--- config.mk ---
export PLATFORM = ihp-sg13g2
export DESIGN_NAME = led_write_arbiter
export DESIGN_NICKNAME = d
export VERILOG_FILES = /design/src/rtl/led_arb_pkg.sv /design/src/rtl/led_hold_timer.sv /design/src/rtl/led_write_arbiter.sv
export SDC_FILE = /design/constraint.sdc
export NUM_CORES = 1
export LEC_CHECK = 0
export BUFFER_PORTS_ARGS = -buffer_cell sg13g2_buf_1
export CAP_MARGIN = 20
export CORE_MARGIN = 30
export CORE_UTILIZATION = 50
export DETAILED_ROUTE_END_ITERATION = 10
export PLACE_DENSITY = 0.87
export SYNTH_ARGS = -nofsm -noshare
export SYNTH_HDL_FRONTEND = slang
export SYNTH_SLANG_ARGS = --single-unit
--- constraint.sdc ---
create_clock -name CLK_I -period 2.2 [get_ports CLK_I]
set_input_delay 0.22 -clock CLK_I [delete_from_list [all_inputs] [get_ports CLK_I]]
set_output_delay 0.22 -clock CLK_I [all_outputs]
set_load 0.02 [all_outputs]
--- src/rtl/led_arb_pkg.sv ---
// Shared definitions for the LED write arbiter: FSM encodings, hold counter
// width and master index constants.
package led_arb_pkg;

    typedef enum logic [1:0] {
        IDLE   = 2'd0,
        GRANT0 = 2'd1,
        GRANT1 = 2'd2,
        HOLD   = 2'd3
    } arb_state_t;

    localparam int HOLD_W = 19;

    localparam logic M0 = 1'b0;
    localparam logic M1 = 1'b1;

endpackage

--- src/rtl/led_hold_timer.sv ---
// Display-hold down-counter: loads a start value, decrements on request and
// flags when it has reached zero.
module led_hold_timer
    import led_arb_pkg::*;
(
    input  logic              clk,
    input  logic              rst_n,
    input  logic              load,
    input  logic [HOLD_W-1:0] load_val,
    input  logic              dec,
    output logic              zero
);

    logic [HOLD_W-1:0] count;

    always_ff @(posedge clk or negedge rst_n) begin
        if (!rst_n) begin
            count <= '0;
        end else if (load) begin
            count <= load_val;
        end else if (dec && (count != '0)) begin
            count <= count - 1'b1;
        end
    end

    assign zero = (count == '0);

endmodule

--- src/rtl/led_write_arbiter.sv ---
// Two-master round-robin arbiter for the LED display register with a
// post-write display hold. Optional M0 lock feature: LED_ARB_LOCK_EN.
module led_write_arbiter
    import led_arb_pkg::*;
#(
    parameter int DW          = 32,
    parameter int HOLD_CYCLES = 30000
) (
    input  logic          CLK_I,
    input  logic          RST_I,
    input  logic          M0_REQ_I,
    input  logic          M0_WE_I,
    input  logic [DW-1:0] M0_DAT_I,
    output logic          M0_ACK_O,
    output logic [DW-1:0] M0_DAT_O,
    input  logic          M1_REQ_I,
    input  logic          M1_WE_I,
    input  logic [DW-1:0] M1_DAT_I,
    output logic          M1_ACK_O,
    output logic [DW-1:0] M1_DAT_O,
`ifdef LED_ARB_LOCK_EN
    input  logic          M0_LOCK_I,
`endif
    output logic          LED_WE_O,
    output logic [DW-1:0] LED_DAT_O,
    input  logic [DW-1:0] LED_DAT_I,
    output logic          BUSY_O,
    output arb_state_t    DBG_STATE_O
);

    // Master interface: REQ is held until a one-cycle ACK; a REQ that drops
    // before its ACK cancels the transfer with no side effects.
    localparam int                HOLD_LOAD_I = (HOLD_CYCLES > 0) ? (HOLD_CYCLES - 1) : 0;
    localparam logic [HOLD_W-1:0] HOLD_LOAD   = HOLD_W'(HOLD_LOAD_I);
    localparam logic              HOLD_EN     = (HOLD_CYCLES != 0);

    logic lock;
`ifdef LED_ARB_LOCK_EN
    assign lock = M0_LOCK_I;
`else
    assign lock = 1'b0;
`endif

    arb_state_t    state_q, state_d;
    logic          last_q, last_d;
    logic          ack0_q, ack0_d, ack1_q, ack1_d;
    logic          we_q, we_d, busy_q;
    logic [DW-1:0] led_dat_q, led_dat_d, rd0_q, rd0_d, rd1_q, rd1_d;
    logic          timer_load, timer_dec, timer_zero;

    logic          sel, req_sel, we_sel;
    logic [DW-1:0] dat_sel;

    assign sel     = (state_q == GRANT1) ? M1 : M0;
    assign req_sel = (sel == M1) ? M1_REQ_I : M0_REQ_I;
    assign we_sel  = (sel == M1) ? M1_WE_I : M0_WE_I;
    assign dat_sel = (sel == M1) ? M1_DAT_I : M0_DAT_I;

    led_hold_timer u_hold_timer (
        .clk      (CLK_I),
        .rst_n    (RST_I),
        .load     (timer_load),
        .load_val (HOLD_LOAD),
        .dec      (timer_dec),
        .zero     (timer_zero)
    );

    always_comb begin
        state_d    = state_q;
        last_d     = last_q;
        ack0_d     = 1'b0;
        ack1_d     = 1'b0;
        we_d       = 1'b0;
        led_dat_d  = led_dat_q;
        rd0_d      = rd0_q;
        rd1_d      = rd1_q;
        timer_load = 1'b0;
        timer_dec  = 1'b0;
        case (state_q)
            IDLE: begin
                // Locked: M1 is invisible to arbitration.
                if (M0_REQ_I && M1_REQ_I && !lock) begin
                    state_d = (last_q == M0) ? GRANT1 : GRANT0;
                end else if (M0_REQ_I) begin
                    state_d = GRANT0;
                end else if (M1_REQ_I && !lock) begin
                    state_d = GRANT1;
                end
            end
            GRANT0, GRANT1: begin
                state_d = IDLE;
                if (req_sel) begin
                    if (sel == M0) ack0_d = 1'b1;
                    else           ack1_d = 1'b1;
                    last_d = sel;
                    if (we_sel) begin
                        we_d      = 1'b1;
                        led_dat_d = dat_sel;
                        if (HOLD_EN && !((sel == M0) && lock)) begin
                            state_d    = HOLD;
                            timer_load = 1'b1;
                        end
                    end else if (sel == M0) begin
                        rd0_d = LED_DAT_I;
                    end else begin
                        rd1_d = LED_DAT_I;
                    end
                end
            end
            HOLD: begin
                if (timer_zero) state_d = IDLE;
                else            timer_dec = 1'b1;
            end
            default: state_d = IDLE;
        endcase
    end

    always_ff @(posedge CLK_I or negedge RST_I) begin
        if (!RST_I) begin
            state_q   <= IDLE;
            last_q    <= M1;
            ack0_q    <= 1'b0;
            ack1_q    <= 1'b0;
            we_q      <= 1'b0;
            busy_q    <= 1'b0;
            led_dat_q <= '0;
            rd0_q     <= '0;
            rd1_q     <= '0;
        end else begin
            state_q   <= state_d;
            last_q    <= last_d;
            ack0_q    <= ack0_d;
            ack1_q    <= ack1_d;
            we_q      <= we_d;
            busy_q    <= (state_d != IDLE);
            led_dat_q <= led_dat_d;
            rd0_q     <= rd0_d;
            rd1_q     <= rd1_d;
        end
    end

    assign M0_ACK_O    = ack0_q;
    assign M1_ACK_O    = ack1_q;
    assign M0_DAT_O    = rd0_q;
    assign M1_DAT_O    = rd1_q;
    assign LED_WE_O    = we_q;
    assign LED_DAT_O   = led_dat_q;
    assign BUSY_O      = busy_q;
    assign DBG_STATE_O = state_q;

endmodule

After elaboration in Yosys (flattened, before gate mapping)
Index checks and enable logic that the tools add are counted.
{ "totals": {"reg_bits": 122, "input_bits": 102, "output_inout_bits": 102, "elab_cells": 53} }
{ "classes": {"addsub": 1, "eq_ne": 3, "n_mux": 25, "bitwise": 2, "reduce_logical": 12} }
{ "ops": {"columns": ["operator", "n"], "rows": [
  ["two-way mux 19 bit", 2],
  ["two-way mux 32 bit", 1],
  ["logical NOT 19 bit", 1],
  ["nonzero test 19 bit", 1],
  ["subtractor 19 x 1 -> 19 bit (second input constant)", 1],
  ["two-way mux 1 bit", 14],
  ["two-way mux 2 bit", 7],
  ["AND reduction 4 bit", 2],
  ["one-hot mux 2 bit (3 select lines)", 1],
  ["== test 2 bit (second input constant)", 2],
  ["nonzero test 2 bit", 2],
  ["AND reduction 3 bit", 1],
  ["== test 2 x 1 -> 1 bit (second input constant)", 1],
  ["logical AND 1 bit", 2],
  ["logical NOT 2 bit", 1],
  ["inverter 1 bit", 2],
  ["AND reduction 2 bit", 1],
  ["OR reduction 2 bit", 1]
]} }

Depth between registers and ports, before layout
{ "logic_depth": {"word_depth": 7, "mapped_depth": 7, "mapped_depth_nobuf": 5} }

By module
Synthesis repeated with hierarchy kept, for this count alone.
{ "unflattened": {"cells_unflattened": 399, "area_unflattened_um2": 9924.5} }
{ "by_module_without_submodules": {"columns": ["mod", "n_inst", "cells_each", "area_per_inst_um2", "seq_area_each_um2"], "rows": [
  ["led_write_arbiter", 1, 273, 7881.7, 5045.8],
  ["led_hold_timer", 1, 126, 2042.8, 930.8]
]} }

Least setup slack after synthesis
No wires, ideal clock.
{ "synth_path": {"path_type": "register to register", "start": "register u_hold_timer.count[0]", "end": "register u_hold_timer.count[17]", "setup_ps": 122, "arrival_time_ps": 1162, "t_required_ps": 2078, "setup_slack_ps": 916, "stages_incl_launch_ff": 7, "n_path_buf": 1, "synth_period_minus_slack_ps": 1284, "cell_sequence": "dfrbpq_1 > buf_8 > nor4_2 > nand3_1 > nor4_2 > nor2b_2 > mux2_1"} }
{ "synth_via": {"elab_chain_cells": 5, "word_cells_on_any_way": 9, "classes_between": "add/sub: 1; mux: 4; reduce/logical: 4"} }
{ "synth_lines": {"columns": ["element", "line", "text"], "rows": [
  ["start: declaration", "led_hold_timer.sv:14", "logic [HOLD_W-1:0] count;"],
  ["start signal: assignment", "led_hold_timer.sv:20", "count <= load_val;"],
  ["start signal: assignment", "led_hold_timer.sv:22", "count <= count - 1'b1;"],
  ["parallel branches: the longest is 5 deep, another holds subtractor 19 x 1 -> 19 bit", null, null]
]} }
Parallel ways; which one is timed is not known. The select of a mux whose other input is x is not followed.
A chain may end at the register's enable or synchronous reset.

Final worst setup path
{ "layout_path": {"start": "register u_hold_timer.count[0]", "end": "register u_hold_timer.count[1]"} }
The elaborated chain is that of the path after synthesis.

==> summary.md <==
| Metric | Value |
|---|---|
| Register area | 5980 um^2 |
| Metal2 GRT Util | 22.1% |
| Pwr per Cell Area | 679 nW/um^2 |
| Worst setup SP type | flip-flop |
| RSZ-0062 raised after global routing | no |
| Setup CP Type | flip-flop to flip-flop |
| Syn Std Cell Area | 9600 um^2 |
| Status | finished with violations |
| Gr usage total | 8.52% |
| Clk Latency, worst-skew pair | 0.43 ns |
| Port Buffer Count | 203 |
| Initial antenna violation count | 0 |
| # rows | 36 |
| DRC Markers | 0 |
| Clk buf depth | 3 |
| Ant. Diodes | 0 |
| CTS root buf | buf_4 |
| Post-CTS Resized | 0 |
| Worst vdd ir | 19.3 mV |
| Die area | 39,400 um^2 |
| Ratio of cells with drive above 1 in the final layout | 7.21% |
| # IOs | 204 |
| Cells after Synth | 460 |
| Max-Cap Viols | 0 |
| Num CTS Buffers | 49 |
| Leak Pwr | 479 nW |
| Die W | 199 um |
| First-pass GRT wire length | 37.3 mm |
| Vias/cell | 6.09 |
| Vias | 4,817 |
| Post-route ant nets | 0 |
| Die height | 199 um |
| Commonest non-fill, non-tap cells in the layout | buf_1, dfrbpq_1, mux2_1 |
| Commonest non-fill, non-tap cell in the layout | buf_1 |
| Required @ worst endpoint | 2.49 ns |
| Area Growth Syn to Fin | 33.6% |
| Max Slew Vio Count | 0 |
| Pin count of the biggest net entering global routing | 17 |
| Total length of routed wires | 26.9 mm |
| Core ar. | 18,800 um^2 |
| Top Usage Layer GRT | Metal2 |
| Final Hold Viols | 0 |
| Failing checks | max-fanout violations |
| H-tree Lvls | 5 |
| CTS tree | built |
| Non-filler cells, final | 791 |
| Measured slew at the worst slew-check pin | 0.397 ns |
| Dpl hpwl | 19.7 mm |
| Period utilization | 76.0% |
| Worst slew margin | 84.2% |
| Hold Worst Slack | 0.0163 ns |
| Unique masters post-synth | 27 |
| Total grt overflow | 0 |
| Sequential share of the synthesized area | 62.2% |
| Syn_nets | 562 |
| Starting DRT DRC Count | 310 |
| Average size of a mapped cell | 20.9 um^2 |
| Metal4 usage | 0.101% |
| Tap Cells | 0 |
| Final setup fails | 0 |
| Max Clock Skew | 0.0109 ns |
| F_max | 598 MHz |
| Hold Buf Count CTS | 31 |
| TritonRoute pass-1 iters | 4 |
| Register bit count reported by yosys | 122 |
| Nets | 889 |
| Number of synthesis warnings | 1 |
| Max-fanout violation count | 1 |
| GPL Wtd Cong | 0.598 |
| Setup TNS | 0 ns |
| Inst Count DP | 696 |
| Starting density of the core | 51.1% |
| Crit path capture type | flip-flop |
| TritonCTS Sinks | 122 |
| Vias in the first global route | 4,852 |
| Multi-input logic area | 3320 um^2 |
| Metal3 global-route usage | 12.9% |
| Fin crit period | 1.67 ns |
| Critical path arrival | 1.96 ns |
| Clk pin slew, worst setup/hold paths | 0.04 ns |
| Wire per inst | 34.0 um |
| Setup bufs post-CTS | 0 |
| Fill cell count | 801 |
| Worst Hold Class | primary input to flip-flop |
| Critical path peak fanout | 7 |
[Yosys cell counts]
library cell	count	area share (%)
dfrbpq_1	122	62
mux2_1	66	12
o21ai_1	47	4.4
nand2_1	44	3.3
a21oi_1	38	3.6
nor2b_1	36	3.4
buf_1	25	1.9
inv_1	13	0.74
nor2_1	11	0.83
nor3_1	9	0.85
nand2b_1	6	0.57
nand3_1	6	0.57
and2_1	5	0.47
a22oi_1	4	0.45
nor4_1	4	0.45
a221oi_1	3	0.45
nand3b_1	3	0.40
xnor2_1	3	0.45
a21o_1	2	0.26
and3_1	2	0.26
buf_8	2	0.49
nand4_1	2	0.23
nor4_2	2	0.45
or4_2	2	0.34
a21oi_2	1	0.15
buf_2	1	0.094
nor2b_2	1	0.13
[report_power, final]
group	switching, W	internal (W)
logic	0.00146	0.000878
registers	0.000367	0.00425
clock network	0.000670	0.00109
total	0.00250	0.00622
[logic make-up (layout without fill, tap and decap cells)]
| group | after synthesis | in the layout | synth area share (%) |
|---|---|---|---|
| and+or+nand+nor | 133 | 133 | 12.3 |
| DFF | 122 | 122 | 62.2 |
| AOI/OAI and AO/OA | 95 | 95 | 9.35 |
| xor gates and xnor gates | 3 | 3 | 0.453 |
| buffers and inverters | 41 | 372 | 3.21 |
| muxes | 66 | 66 | 12.5 |
[area by class of cell]
cell class,count,share of cell area [%]
Clock buffer,49,6.67
Clock inverter,6,0.254
Inverter,13,0.551
Multi-Input combinational cell,297,25.9
Sequential cell,122,46.6
Timing Repair Buffer,304,20.1
[path summary, 6_finish.rpt]
path / from / endpoint / slack [ns] / cells after the start
min: M1_DAT_I[28] / LED_DAT_O[28] / 0.02 / 3
min in group asynchronous: RST_I / M0_DAT_O[24] / 0.28 / 2
max: u_hold_timer.count[0] / u_hold_timer.count[1] / 0.53 / 6
min reg2reg: LED_DAT_O[29] / LED_DAT_O[29] / 0.28 / 2
max in group asynchronous: RST_I / u_hold_timer.count[12] / 1.39 / 4
max reg2reg: u_hold_timer.count[0] / u_hold_timer.count[1] / 0.53 / 6
[state kept, by name, indices dropped and copies added (netlist names)]
register,flops
LED_WE_O,1
last_q,1
M1_ACK_O,1
M0_DAT_O,32
M0_ACK_O,1
LED_DAT_O,32
BUSY_O,1
M1_DAT_O,32
u_hold_timer.count,19
DBG_STATE_O,2
[routing by layer]
layer / share of wire [%] / vias to the layer above / wire length, um
Metal5: 0.082 / - / 22
Metal2: 54 / 2297 / 14600
Metal1: - / 2353 / -
Metal3: 42 / 165 / 11300
Metal4: 3.8 / 2 / 1030
[metrics by stage]
stage / setup WS (ns) / total power [W] / util [%] / instance area (um^2)
2_1_floorplan: 0.916 / 0.00590 / - / 9600
3_3_place_gp: 0.658 / 0.00676 / 60.0 / 11300
3_5_place_dp: 0.571 / 0.00687 / 60.0 / 11300
4_1_cts: 0.567 / 0.00863 / 67.4 / 12700
5_1_grt: 0.380 / 0.00909 / 68.2 / 12800
6_report: 0.528 / 0.00872 / 68.2 / 12800
[worst max-delay path: stages (launching register included)]
cell and delay, ns:
dfrbpq_1 0.23, nor4_2 0.29, and3_1 0.23, nand3_1 0.29
a21oi_2 0.18, buf_1 0.20, a221oi_1 0.12
Note: power is estimated with default switching activity, not from simulation.
